===== config.mk =====
export PLATFORM = ihp-sg13g2
export DESIGN_NAME = nlu_anf_banked
export DESIGN_NICKNAME = d
export VERILOG_FILES = /design/src/rtl/nlu_pkg.sv /design/src/rtl/nlu_anf_sbox.sv /design/src/rtl/nlu_anf_banked.sv
export SDC_FILE = /design/constraint.sdc
export NUM_CORES = 1
export LEC_CHECK = 0
export ABC_AREA = 1
export BUFFER_PORTS_ARGS = -buffer_cell sg13g2_buf_2
export CAP_MARGIN = 20
export CORE_MARGIN = 24
export CORE_UTILIZATION = 55
export CTS_BUF_LIST = sg13g2_buf_4
export CTS_CLUSTER_SIZE = 7
export DETAILED_ROUTE_END_ITERATION = 6
export PLACE_DENSITY = 0.74
export SLEW_MARGIN = 40
export SYNTH_ARGS = -nofsm -noshare
export SYNTH_HDL_FRONTEND = slang
export SYNTH_SLANG_ARGS = --single-unit

===== constraint.sdc =====
create_clock -name ck -period 6 [get_ports ck]
set_input_delay 0 -clock ck [delete_from_list [all_inputs] [get_ports ck]]
set_output_delay 0 -clock ck [all_outputs]
set_load 0.1 [all_outputs]

===== src/rtl/nlu_pkg.sv =====
// Shared types and helpers for the banked ANF S-box unit.
// Holds the load FSM states and the mask geometry of one SW-bit S-box.
package nlu_pkg;

  typedef enum logic [1:0] {
    IDLE   = 2'd0,
    LOAD   = 2'd1,
    COMMIT = 2'd2
  } ld_state_e;

  function automatic int anf_mask_bits(input int sw);
    return sw * (1 << sw);
  endfunction

  // Field j holds output bit j; monomial m sits at the MSB end of its field.
  function automatic int coef_idx(input int sw, input int j, input int m);
    return j * (1 << sw) + (1 << sw) - 1 - m;
  endfunction

endpackage


===== src/rtl/nlu_anf_sbox.sv =====
// Combinational single S-box evaluated from its ANF coefficient mask.
// Zero latency; no flow control.
module nlu_anf_sbox
  import nlu_pkg::*;
#(
  parameter int SW = 4
) (
  input  logic [anf_mask_bits(SW)-1:0] mask,
  input  logic [SW-1:0]                x,
  output logic [SW-1:0]                y
);

  localparam int MB = anf_mask_bits(SW);
  localparam int IW = $clog2(MB);

  always_comb begin
    y = '0;
    for (int j = 0; j < SW; j++) begin
      for (int m = 0; m < (1 << SW); m++) begin
        // monomial m is 1 when every variable it names is 1
        if ((x & SW'(m)) == SW'(m)) begin
          y[j] = y[j] ^ mask[IW'(coef_idx(SW, j, m))];
        end
      end
    end
  end

endmodule


===== src/rtl/nlu_anf_banked.sv =====
// Banked ANF S-box unit: shadow-loaded masks, atomic commit, one registered result stage.
// Latency 1 cycle; in_ready = !out_valid || out_ready, so a stalled result holds and blocks input.
module nlu_anf_banked
  import nlu_pkg::*;
#(
  parameter  int DW    = 32,
  parameter  int SW    = 4,
  parameter  int PW    = 16,
  parameter  int NBANK = 2,
  localparam int BW    = (NBANK > 1) ? $clog2(NBANK) : 1
) (
  input  logic             ck,
  input  logic             rst,
  input  logic             ld_valid,
  output logic             ld_ready,
  input  logic [BW-1:0]    ld_bank,
  input  logic [PW-1:0]    ld_data,
  input  logic             ld_abort,
  output logic             ld_done,
  output logic [NBANK-1:0] bank_vld,
  input  logic             in_valid,
  output logic             in_ready,
  input  logic [BW-1:0]    in_bank,
  input  logic [DW-1:0]    din,
  output logic             out_valid,
  input  logic             out_ready,
  output logic [DW-1:0]    dout,
  output logic             out_err
);

  localparam int MB    = anf_mask_bits(SW);
  localparam int NPUSH = MB / PW;
  localparam int NS    = DW / SW;
  localparam int CW    = $clog2(NPUSH + 1);

  ld_state_e         state_q, state_d;
  logic [CW-1:0]     cnt_q, cnt_d;
  logic [MB-1:0]     shadow_q, shadow_d;
  logic [BW-1:0]     sel_q, sel_d;
  logic [MB-1:0]     banks_q [NBANK];
  logic [MB-1:0]     banks_d [NBANK];
  logic [NBANK-1:0]  bank_vld_q, bank_vld_d;
  logic              ld_done_q, ld_done_d;
  logic              out_valid_q, out_valid_d;
  logic [DW-1:0]     dout_q, dout_d;
  logic              out_err_q, out_err_d;
  logic              beat;
  logic [MB-1:0]     sel_mask;
  logic              sel_ok;
  logic [DW-1:0]     sbox_y;

  always_comb begin
    state_d    = state_q;
    cnt_d      = cnt_q;
    shadow_d   = shadow_q;
    sel_d      = sel_q;
    banks_d    = banks_q;
    bank_vld_d = bank_vld_q;
    ld_done_d  = 1'b0;
    ld_ready   = (state_q != COMMIT);
    beat       = ld_valid && ld_ready;
    case (state_q)
      IDLE, LOAD: begin
        if (ld_abort) begin
          state_d  = IDLE;
          cnt_d    = '0;
          shadow_d = '0;
        end else if (beat) begin
          if (state_q == IDLE) sel_d = ld_bank;
          // cnt is 0 in IDLE, so beat cnt lands in word NPUSH-1-cnt (MSW first)
          for (int w = 0; w < NPUSH; w++) begin
            if (cnt_q == CW'(w)) shadow_d[(NPUSH-1-w)*PW +: PW] = ld_data;
          end
          cnt_d   = cnt_q + CW'(1);
          state_d = (cnt_q == CW'(NPUSH - 1)) ? COMMIT : LOAD;
        end
      end
      COMMIT: begin
        // out-of-range targets match no bank and so commit nothing
        for (int b = 0; b < NBANK; b++) begin
          if (sel_q == BW'(b)) begin
            banks_d[b]    = shadow_q;
            bank_vld_d[b] = 1'b1;
            ld_done_d     = 1'b1;
          end
        end
        state_d = IDLE;
        cnt_d   = '0;
      end
      default: begin
        state_d = IDLE;
        cnt_d   = '0;
      end
    endcase
  end

  always_comb begin
    sel_mask = '0;
    sel_ok   = 1'b0;
    for (int b = 0; b < NBANK; b++) begin
      if (in_bank == BW'(b)) begin
        sel_mask = banks_q[b];
        sel_ok   = bank_vld_q[b];
      end
    end
  end

  for (genvar k = 0; k < NS; k++) begin : g_sbox
    nlu_anf_sbox #(.SW(SW)) u_sbox (
      .mask (sel_mask),
      .x    (din[k*SW +: SW]),
      .y    (sbox_y[k*SW +: SW])
    );
  end

  always_comb begin
    in_ready    = !out_valid_q || out_ready;
    out_valid_d = out_valid_q;
    dout_d      = dout_q;
    out_err_d   = out_err_q;
    if (in_ready) begin
      out_valid_d = in_valid;
      if (in_valid) begin
        dout_d    = sel_ok ? sbox_y : '0;
        out_err_d = !sel_ok;
      end
    end
  end

  always_ff @(posedge ck or posedge rst) begin
    if (rst) begin
      state_q     <= IDLE;
      cnt_q       <= '0;
      shadow_q    <= '0;
      sel_q       <= '0;
      bank_vld_q  <= '0;
      ld_done_q   <= 1'b0;
      out_valid_q <= 1'b0;
      dout_q      <= '0;
      out_err_q   <= 1'b0;
      for (int b = 0; b < NBANK; b++) banks_q[b] <= '0;
    end else begin
      state_q     <= state_d;
      cnt_q       <= cnt_d;
      shadow_q    <= shadow_d;
      sel_q       <= sel_d;
      bank_vld_q  <= bank_vld_d;
      ld_done_q   <= ld_done_d;
      out_valid_q <= out_valid_d;
      dout_q      <= dout_d;
      out_err_q   <= out_err_d;
      for (int b = 0; b < NBANK; b++) banks_q[b] <= banks_d[b];
    end
  end

  assign ld_done   = ld_done_q;
  assign bank_vld  = bank_vld_q;
  assign out_valid = out_valid_q;
  assign dout      = dout_q;
  assign out_err   = out_err_q;

endmodule


Word-level counts from Yosys, hierarchy flattened
Index checks and enable logic that the tools add are counted.
{"block": "word_totals", "reg_bits": 139, "in_bits": 56, "output_inout_bits": 39, "word_cells": 610}
{"block": "classes", "addsub": 1, "n_eq_ne": 95, "mux": 257, "bitwise_logic": 228, "n_reduce_logical": 16}
{"operator": "$mux W1", "n": 242}
{"operator": "$xor A1 B1 Y1", "n": 226}
{"operator": "$mux W64", "n": 2}
{"operator": "$eq A2 B2 Y1 const B", "n": 49}
{"operator": "$eq A3 B3 Y1 const B", "n": 32}
{"operator": "$mux W16", "n": 4}
{"operator": "$mux W32", "n": 2}
{"operator": "$eq A4 B4 Y1 const B", "n": 8}
{"operator": "$mux W3", "n": 3}
{"operator": "$mux W2", "n": 4}
{"operator": "$eq A3 B2 Y1 const B", "n": 2}
{"operator": "$reduce_and A2 Y1", "n": 3}
{"operator": "$reduce_and A3 Y1", "n": 2}
{"operator": "$reduce_bool A2 Y1", "n": 3}
{"operator": "$reduce_and A4 Y1", "n": 1}
{"operator": "$add A3 B1 Y3 const B", "n": 1}
{"operator": "$eq A3 B1 Y1 const B", "n": 1}
{"operator": "$logic_not A3 Y1", "n": 1}
{"operator": "$ne A3 B3 Y1 const B", "n": 1}
{"operator": "$eq A2 B1 Y1 const B", "n": 1}
{"operator": "$logic_not A1 Y1", "n": 2}
{"operator": "$logic_not A2 Y1", "n": 1}
{"operator": "$ne A2 B2 Y1 const B", "n": 1}
{"operator": "$not A1 Y1", "n": 2}
{"operator": "other kinds (3)", "n": 3}

Logic depth before layout (Yosys ltp)
Gate-level depths: netlist of the first run.
{"block": "depth", "ltp_word": 32, "mapped_depth": 18, "mapped_depth_nobuf": 16}

Cells and area by module
From an unflattened synthesis of the first run, not the netlist that was laid out.
{"block": "unflattened", "cells_unflattened": 1986, "hier_area_um2": 27985.0}
{"mod": "nlu_anf_banked", "instances": 1, "cells_per_inst": 1050, "area_per_inst_um2": 18942.3}
{"mod": "nlu_anf_sbox", "instances": 8, "cells_per_inst": 117, "area_per_inst_um2": 1130.3}

Worst setup path after synthesis of the first run
OpenSTA, ideal clock, no wires.
{"block": "synth_path", "path_type": "register to register", "from": "register out_valid_q (netlist: out_valid)", "to": "register dout_q[0] (netlist: dout[0])", "t_arrival_ns": 1.613, "required_ns": 5.881, "slack_ns": 4.268, "stages_incl_launch_ff": 7, "period_less_slack_ns": 1.732, "cell_sequence": "dfrbpq_1 -> nand2b_1 -> nand2_1 -> buf_2 -> buf_1 -> nand2_1 -> nand2_2"}
{"block": "synth_between", "elab_chain_cells": 3}
{"item": "from (decl)", "line_no": "nlu_anf_banked.sv:44", "text": "logic out_valid_q, out_valid_d;"}
{"item": "from (signal assigned)", "line_no": "nlu_anf_banked.sv:149", "text": "out_valid_q <= out_valid_d;"}
{"item": "$logic_not A1 Y1", "line_no": "nlu_anf_banked.sv:117", "text": "in_ready = !out_valid_q || out_ready;"}
{"item": "$logic_or A1 B1 Y1", "line_no": "nlu_anf_banked.sv:117"}
{"item": "via in_ready", "line_no": "nlu_anf_banked.sv:22", "text": "output logic in_ready,"}
{"item": "$reduce_and A2 Y1 (no line)"}
{"item": "to (signal assigned)", "line_no": "nlu_anf_banked.sv:150", "text": "dout_q <= dout_d;"}
{"item": "to (decl)", "line_no": "nlu_anf_banked.sv:45", "text": "logic [DW-1:0] dout_q, dout_d;"}
The timed path passes the listed nets, and every way through them passes these cells.
A chain may end at the register's enable or synchronous reset.

Worst setup path after layout of the first run
{"block": "layout_path", "from": "register banks_q[64] (netlist name)", "to": "register dout_q[16] (netlist: dout[16])"}
{"block": "layout_between", "elab_chain_cells": 4}
{"item": "from (decl)", "line_no": "nlu_anf_banked.sv:40", "text": "logic [MB-1:0] banks_q [NBANK];"}
{"item": "$mux W32", "line_no": "nlu_anf_banked.sv:101", "text": "if (in_bank == BW'(b)) begin"}
{"item": "$xor A1 B1 Y1", "line_no": "nlu_anf_sbox.sv:22", "text": "y[j] = y[j] ^ mask[IW'(coef_idx(SW, j, m))];"}
{"item": "$mux W1", "line_no": "nlu_anf_sbox.sv:21", "text": "if ((x & SW'(m)) == SW'(m)) begin"}
{"item": "$mux W32", "line_no": "nlu_anf_banked.sv:124", "text": "dout_d = sel_ok ? sbox_y : '0;"}
Every way passes these cells. The select of a mux whose other input is x is not followed.

==> reports/summary.txt, run 1 <==
Slowest cell on the critical path: o21ai_1
Clk pin slew, worst setup/hold paths: 0.04 ns
Setup ws final: 4.160 ns
Setup TNS: 0 ns
Endpoints failing hold: 0
DRT iter0 DRCs: 618
Failing checks: fanout limit
Max-fanout violation count: 1
Fill cells: 1891
CP required: 6.27 ns
Synth Instances: 1575
Main area contributors after synthesis: dfrbpq_1, nand2_1, xnor2_1, nand3_1, nand2_2
Cts repair resizes: 0
GRT overflow: 0
WL Metal4: 3268 um
Vias per cell: 5.790
# DRC: 0
CTS tree: built
Multi-input gate area: 11120 um2
Max Cap Viol: 0
Setup repair after global routing missed its margin: false
CTS sink cnt: 123
Final Skew: 0.01335 ns
Root buf cell: buf_4
Post-CTS Setup Bufs: 0
# setup viols final: 0
Chip width: 235.0 um
Gr usage total: 0.1024
DRT Metal2 WL: 20940 um
Synth top area share: 0.3132
Critical Path Start: banks_q[64]
I/O pins: 95
Data arrival, critical path: 2.11 ns
DP HPWL: 33070 um
Site Rows: 48
Core Area: 33880 um2
Crit path kind: reg2reg
Post-synthesis sequential area ratio: 0.3132
DR pass1 iterations: 4
H-tree lvl count: 5
Buffers & Inverters on Critical Path: 1
Status: finished with violations
Initial antenna violation count: 0
Most frequent cell after synthesis: nand2_1
CTS Buf Count: 49
Yosys cell types: 30
Share of layout cells above drive strength 1: 0.1604
Routability Congestion: 0.5341
Final min period: 1.840 ns
Maximum VDD drop: 14070 uV
Largest net degree at the start of global routing: 17
DR vias: 10110
Worst slew margin: 0.6630
Remaining antenna violation count: 0
CTS Buffer Depth: 3
Seq. cell area: 6026 um2
Area of the mapped netlist: 19240 um2
Starting Density: 0.5680
Leakage: 916.9 nW
Setup crit end kind: register
Number of synthesized register bits: 123
Delay of the slowest cell on the worst path: 0.59 ns
Most frequent cells after synthesis: nand2_1, inv_1, nand3_1
Worst-margin pin slew: 0.8450 ns
First-pass GRT wire length: 65460 um
Layout area overhead: 7.431%
Vias in the first global route: 9776
YS warnings: 1
Syn_area_per_cell: 12.22 um2
Pwr dens: 159.1 nW/um2
Util after Layout: 0.6102
Area of placed instances: 19480 um2
# nets final: 1799
Launch point of the worst hold path: din[15]
Most frequent CP cell: nand2_1
Yosys top cell by area: dfrbpq_1
Die Footprint: 55240 um2
Routed len/inst: 24.45 um
Inserted Diodes: 0
Cts-stage hold buffer count: 27
Design area: 20670 um2
Critical path's top delay family: simple AND/OR/NAND/NOR gates
Critical Path Fanout Max: 7
Worst r2r src: banks_q[64]
Synth Flop Type: dfrbpq_1
Pre-CTS setup slack: 3.773 ns
Max Fclk: 543.5 MHz
PortBufs: 78
Drt total wl: 42700 um
Final period util: 0.3067
Worst skew pair latency: 0.39 ns
Crit-path cells: inv_1 > o21ai_1 > nand3_1 > xnor2_1 > nand2_1 > nand2_1 > nand2b_1 > nand2_1 > nand2b_1 > nand3_1 > nand2_1
Die Height: 235.0 um
Metal3 Routed Length: 18410 um
Hold Crit Class: in2reg
N_taps: 0
CP startpoint kind: register
Final Max Tran Viols: 0
## metrics by stage
stage / instances / total power, mW / hold WS, ns
6_report: 1746 / 3.288 / 0.1055
3_3_place_gp: 1664 / 2.719 / 0.1763
4_1_cts: 1745 / 3.295 / 0.002239
5_1_grt: 1746 / 3.479 / 0.1228
3_5_place_dp: 1664 / 2.751 / 0.1817
2_1_floorplan: 1590 / 2.474 / 0.1031
## worst reg2reg max path, delay by kind of cell (launching register included)
kind            cells  stage delay [ns]
compound gates      1             0.59
xor+xnor            1             0.15
buf+inv             1             0.04
flops               1             0.20
simple gates        8             0.75
## worst paths after layout
path | endpoint | slack, ns | depth (start not counted)
worst min register to register | banks_q[28] | 0.29 | 2
worst max-delay path | dout[16] | 4.16 | 11
max in group asynchronous | shadow_q[29] | 4.62 | 8
worst max register to register | dout[16] | 4.16 | 11
worst min-delay path | dout[12] | 0.11 | 7
min in group asynchronous | banks_q[6] | 0.29 | 3
## cell type report
type | count | area share
clock buffer | 49 | 0.03441
clock inverter | 5 | 0.001317
inverter | 154 | 0.04310
multi-input combinational | 1208 | 0.5379
sequential | 123 | 0.2915
tie | 16 | 0.005617
timing repair buffer | 191 | 0.08619
## per-layer routing
metal	up-vias	GRT usage	share of wire
Metal4	7	0.01102	0.077
Metal3	391	0.1608	0.43
Metal2	4445	0.2483	0.49
Metal1	5267	-	-
Metal5	-	0	0.0018
## logic make-up after synthesis
kind of cell / Yosys count / share of synthesized area
simple gates: 917 / 0.3966
compound gates: 140 / 0.06714
buf+inv: 243 / 0.1086
other cells: 1 / 0.0003772
mux: 1 / 0.0009430
xor+xnor: 150 / 0.1132
flops: 123 / 0.3132
## cell usage in the layout (no fill, tap or decap), drive strengths merged
cell and n:
nand2 593, nor2b 5, mux2 1, nand4 1, buf 212, xor2 44
a21oi 26, nor3 8, dfrbpq 123, tielo 16, inv 159, nand3b 1
o21ai 114, xnor2 106, and2 2, nand2b 69, dlygate4sd3 28, nor2 93
nand3 145
## sequential cells by signal (all words and copies together), names as in the netlist
| register | count |
|---|---|
| bank_vld | 2 |
| banks_q | 64 |
| cnt_q | 3 |
| dout | 16 |
| ld_done | 1 |
| out_err | 1 |
| out_valid | 1 |
| sel_q | 1 |
| shadow_q | 32 |
| state_q | 2 |
## where the power goes
group / total [mW] / switching, mW / internal [mW]
Sequential: 1.51 / 0.0781 / 1.43
Clock: 0.532 / 0.231 / 0.300
Combinational: 1.25 / 0.865 / 0.385
Total: 3.29 / 1.17 / 2.11
Power figures use the tool's default switching activity.
==> run 2, diff against run 1 <==
- clock period: 6 -> 1.7 ns (I/O delays scaled with it)
==> run 2 against run 1 <==
- the run still ends with fanout limit unresolved
- clock power grew to 3.5 times the previous value
- worst setup slack worse by 3.9 ns
- routed wire length is 0.45% higher
- final area is 1.8% higher
- first-iteration DRC count is 3.2% lower
- register-to-register slack worse by 3.9 ns
- non-clock buffer count is 26 higher
- final cell count is 1.5% higher
- utilization is 1.1 points higher
- critical endpoint unchanged
==> reports/summary.txt, run 2 (synthesis gave the netlist of run 1 again) <==
Failing checks: fanout limit
Data arrival, critical path: 1.75 ns
Largest Register: banks_q
Crit path kind: reg2reg
N_taps: 0
Setup repair after global routing missed its margin: false
WHS: 0.1009 ns
Final Max Tran Viols: 0
Root buf cell: buf_4
DRT Metal2 WL: 20810 um
Layout area overhead: 9.335%
CP endpoint: dout[16]
Hold Crit Class: in2reg
Final Skew: 0.01839 ns
Chip width: 235.0 um
Drt total wl: 42890 um
Maximum VDD drop: 16200 uV
CP required: 1.98 ns
Gr usage total: 0.1027
Routed len/inst: 24.21 um
Leakage: 895.6 nW
Metal3 Routed Length: 18330 um
Final period util: 0.8651
Starting Density: 0.5680
Critical Path Start: banks_q[15]
Worst Reg2Reg Path Length in Cells: 15
DRT iter0 DRCs: 598
Worst r2r src: banks_q[15]
Max reg flops: 64
Setup ws final: 0.2293 ns
Final min period: 1.471 ns
Inserted Diodes: 0
First-pass GRT wire length: 65280 um
Max Fclk: 680.0 MHz
DR pass1 iterations: 5
GRT overflow: 0
Setup TNS: 0 ns
Routability Congestion: 0.5147
Remaining antenna violation count: 0
CP startpoint kind: register
Share of layout cells above drive strength 1: 0.1778
Worst skew pair latency: 0.40 ns
Status: finished with violations
# nets final: 1825
# setup viols final: 0
RR Endpoint: dout[16]
# DRC: 0
WL Metal4: 3727 um
Largest net degree at the start of global routing: 17
Vias in the first global route: 9718
Clk pin slew, worst setup/hold paths: 0.05 ns
Setup crit end kind: register
Max-fanout violation count: 1
CTS Buffer Depth: 3
Worst-margin pin slew: 0.3449 ns
Endpoints failing hold: 0
Vias per cell: 5.771
Critical Path Fanout Max: 6
R2r setup slk: 0.23 ns
DP HPWL: 33520 um
Core Area: 33880 um2
Tot Pwr: 11.78 mW
CTS Buf Count: 49
Site Rows: 48
CTS tree: built
I/O pins: 95
Worst slew margin: 0.8625
DR vias: 10230
Pwr dens: 559.8 nW/um2
Die Footprint: 55240 um2
Max Cap Viol: 0
Initial antenna violation count: 0
PortBufs: 78
H-tree lvl count: 5
Fill cells: 1904
Area of placed instances: 19740 um2
DR top layer: Metal5
Most common cell after layout, fill and taps aside: nand2_1
Die Height: 235.0 um
Commonest cells after routing, fill and taps aside: nand2_1, inv_1, nand3_1
Pre-CTS setup slack: -0.02569 ns
CTS sink cnt: 123
Design area: 21040 um2
-- run 2: changes by cell type in the layout (fill, tap and decap cells not counted) --
cell           delta
buf_1             -3
buf_2            +19
buf_4             +6
buf_8             +8
dlygate4sd3_1     -4
inv_1             -1
inv_2             +1
nand2_1           -1
nand2_2           +1
-- run 2: per-stage QoR --
stage,util,cells
after CTS,0.6170,1762
after global routing,0.6210,1772
after floorplan,-,1590
after global placement,0.5828,1682
final,0.6210,1772
after detailed placement,0.5828,1682
-- run 2: how the worst min path moves through the flow --
stage | from | slack (ns) | cells after the start | end
after floorplan | ld_data[4] | 0.10 | 2 | shadow_q[20]
after detailed placement | ld_data[4] | 0.18 | 3 | shadow_q[4]
final | din[13] | 0.10 | 7 | dout[12]
after global placement | ld_data[7] | 0.18 | 3 | shadow_q[23]
after CTS | rst | 0.004 | 3 | shadow_q[15]
after global routing | ld_data[0] | 0.11 | 4 | shadow_q[16]
-- run 2: routing by layer --
metal | vias to the layer above | GRT usage
Metal1 | 5316 | -
Metal2 | 4495 | 0.2521
Metal3 | 409 | 0.1579
Metal4 | 6 | 0.01205
Metal5 | - | 0
-- run 2: power breakdown --
group,internal (mW),switching [mW]
clock,1.06,0.818
combinational,1.50,3.09
sequential,5.04,0.275
total,7.59,4.18
-- run 2: critical path, stage by stage (launching register included) --
cell,delay [ns]
dfrbpq_1,0.21
inv_1,0.04
nand2_1,0.03
nand2_1,0.14
nand2_1,0.08
nand2_2,0.15
buf_4,0.15
nand2_1,0.04
nand2b_1,0.06
nand2_1,0.05
nand2_1,0.06
nand2b_1,0.04
nand2_1,0.09
nand2b_1,0.10
nand3_1,0.05
nand2_1,0.07
-- run 2: layout make-up --
| cell class | instances | area, um2 | share of cell area |
|---|---|---|---|
| multi-input cells | 1208 | 11120 | 0.5287 |
| flip-flops and latches | 123 | 6026 | 0.2864 |
| repair buffers | 217 | 2143 | 0.1019 |
| inverters | 154 | 892.7 | 0.04243 |
| clock buffers | 49 | 711.2 | 0.03381 |
| tie cells | 16 | 116.1 | 0.005520 |
| clock inverters | 5 | 27.22 | 0.001294 |
-- run 2: timing repair --
item / 4_1_cts / 5_1_grt
gates resized for setup: 0 / 0
setup endpoints to repair: 2 / 8
endpoints found under the hold margin: 44 / 8
hold buffers: 23 / 1
pin swaps: 1 / 3
setup buffers: 3 / 9
==> run 3, diff against run 2 <==
- ABC_AREA: 1 -> default
==> run 3 against run 2 <==
- the flow still finishes with violations (fanout limit)
- critical path depth decreased by 5
- final area increased by 3.3%
- synthesized cell count decreased by 15%
- first-iteration DRC count increased by 28%
- via count increased by 1.7%
- clock power about the same
- clock skew increased by 0.00066 ns
- sequential power decreased by 19%
==> reports/summary.txt, run 3 <==
Status: finished with violations
Failing checks: fanout limit
# DRC: 0
H-tree lvl count: 5
Crit path kind: reg2reg
Final Non-Filler Cells: 1595
Most frequent CP cell: o21ai_1
DR vias: 10400
Setup crit end kind: register
Tot Pwr: 8.102 mW
Main area contributors after synthesis: dfrbpq_1, mux2_1, xnor2_1, nand2_1, nand3_1
WHS: 0.04525 ns
Syn_area_per_cell: 14.30 um2
CP required: 1.97 ns
Final min period: 1.644 ns
Fill cells: 1762
Crit-path cells: a21o_1 > nand3_1 > buf_4 > a221oi_1 > inv_1 > and3_1 > o21ai_1 > nand4_1 > xnor2_1 > o21ai_1
DP HPWL: 37810 um
Final Skew: 0.01905 ns
Area of the mapped netlist: 19180 um2
Final period util: 0.9671
Yosys cell types: 34
Initial antenna violation count: 0
Die Height: 234.7 um
Pwr dens: 372.7 nW/um2
Vias per cell: 6.522
Inst Count DP: 1503
PortBufs: 78
DR pass1 iterations: 4
Clk pin slew, worst setup/hold paths: 0.05 ns
Vias in the first global route: 9852
Largest net degree at the start of global routing: 17
Final Max Tran Viols: 0
N_taps: 0
Chip width: 234.7 um
Critical Path Fanout Max: 5
Post-synthesis sequential area ratio: 0.3142
Drt total wl: 47130 um
Synth Instances: 1341
Setup repair after global routing missed its margin: true
Synth top area share: 0.3142
GRT overflow: 0
Maximum VDD drop: 7929 uV
# setup viols final: 0
Max-fanout violation count: 1
Synth Flop Type: dfrbpq_1
CTS Buffer Depth: 3
Setup TNS: 0 ns
Starting Density: 0.5660
Data arrival, critical path: 1.92 ns
Site Rows: 48
Core Area: 33880 um2
DRT iter0 DRCs: 765
Max Fclk: 608.2 MHz
Most frequent cell after synthesis: nand2_1
I/O pins: 95
Most common cell after layout, fill and taps aside: buf_1
Layout area overhead: 13.38%
Routability Congestion: 0.5322
Yosys top cell by area: dfrbpq_1
Remaining antenna violation count: 0
Endpoints failing hold: 0
CTS tree: built
Max reg flops: 64
Hold Crit Class: in2async
Worst-margin pin slew: 0.4289 ns
Delay of the slowest cell on the worst path: 0.25 ns
Root buf cell: buf_4
Inserted Diodes: 0
Max Cap Viol: 0
# nets final: 1648
Slowest cell on the critical path: a221oi_1
YS warnings: 1
Number of synthesized register bits: 123
CTS sink cnt: 123
Routed len/inst: 29.55 um
CTS Buf Count: 49
Worst slew margin: 0.8289
Leakage: 874.0 nW
Worst skew pair latency: 0.40 ns
Die Footprint: 55100 um2
CP startpoint kind: register
Gr usage total: 0.1111
Most frequent cells after synthesis: nand2_1, mux2_1, dfrbpq_1
First-pass GRT wire length: 69910 um
Share of layout cells above drive strength 1: 0.1197
Largest Register: banks_q
Commonest cells after routing, fill and taps aside: buf_1, nand2_1, mux2_1
-- run 3: changes by cell type after synthesis, sizes merged, moves of 22 or more --
cell    change
mux2      +150
inv       -120
and2       +24
a21oi      +42
buf        +73
nand3      -34
nor2b      +27
nand2b     -49
a21o       +34
nand2     -424
o21ai      -22
nor2       -50
-- run 3: worst paths after layout --
check / startpoint / endpoint / slack, ns / depth (start not counted)
worst max-delay path: banks_q[82] / dout[9] / 0.06 / 10
worst min-delay path: rst / banks_q[94] / 0.05 / 3
worst max register to register: banks_q[82] / dout[9] / 0.06 / 10
worst min register to register: dout[12] / dout[12] / 0.28 / 2
max in group asynchronous: rst / dout[0] / 1.25 / 4
min in group ck: out_ready / dout[24] / 0.05 / 5
-- run 3: worst max-delay path: cells and delay by family (launching register included) --
| family | cells | cell delay, ns |
|---|---|---|
| AO/OA/AOI/OAI | 4 | 0.55 |
| AND/OR/NAND/NOR | 3 | 0.38 |
| flip-flops | 1 | 0.23 |
| buffers and inverters | 2 | 0.21 |
| XOR/XNOR | 1 | 0.15 |
-- run 3: power breakdown --
part	internal, mW	total (mW)	switching [mW]
logic	0.761	1.88	1.12
registers	4.21	4.32	0.118
clock network	1.06	1.90	0.838
-- run 3: kinds of logic (layout without fill, tap and decap cells) --
kind of cell           Yosys count  in the layout  share of synthesized area
AND/OR/NAND/NOR                479            479                     0.2143
buffers and inverters          196            435                    0.08203
AO/OA/AOI/OAI                  219            219                     0.1147
flip-flops                     123            123                     0.3142
multiplexers                   152            152                     0.1450
other                            1             16                  0.0003785
XOR/XNOR                       171            171                     0.1294
-- run 3: what timing repair did --
| action | 4_1_cts | 5_1_grt |
|---|---|---|
| setup buffers | 6 | 8 |
| pin swaps | 1 | 6 |
| hold buffers | 24 | 0 |
| endpoints found under the setup margin | 1 | 9 |
| resized for setup | 0 | 16 |
| cloned | 0 | 0 |
| hold endpoints to repair | 49 | 0 |
-- run 3: area by class of cell --
cell class,count,area (um2),share of cell area
timing repair buffer,347,3072,0.1413
inverter,34,192.3,0.008846
clock inverter,5,27.22,0.001252
sequential,123,6031,0.2774
clock buffer,49,711.2,0.03271
tie,16,116.1,0.005341
multi-input combinational,1021,11590,0.5332
-- run 3: per-stage QoR --
stage | area [um2] | util | setup WS [ns]
after floorplan | 19290 | - | 0.001753
after global placement | 20470 | 0.6042 | 0.01473
after detailed placement | 20470 | 0.6042 | -0.01478
after CTS | 21650 | 0.6391 | 0.04027
after global routing | 21740 | 0.6418 | -0.02605
final | 21740 | 0.6418 | 0.05585
-- run 3: layer usage --
layer / vias to the layer above / GRT usage / routed length (um)
Metal1: 5097 / - / -
Metal2: 4735 / 0.2620 / 21860
Metal3: 558 / 0.1823 / 21310
Metal4: 12 / 0.009218 / 3871
Metal5: - / 0 / 87
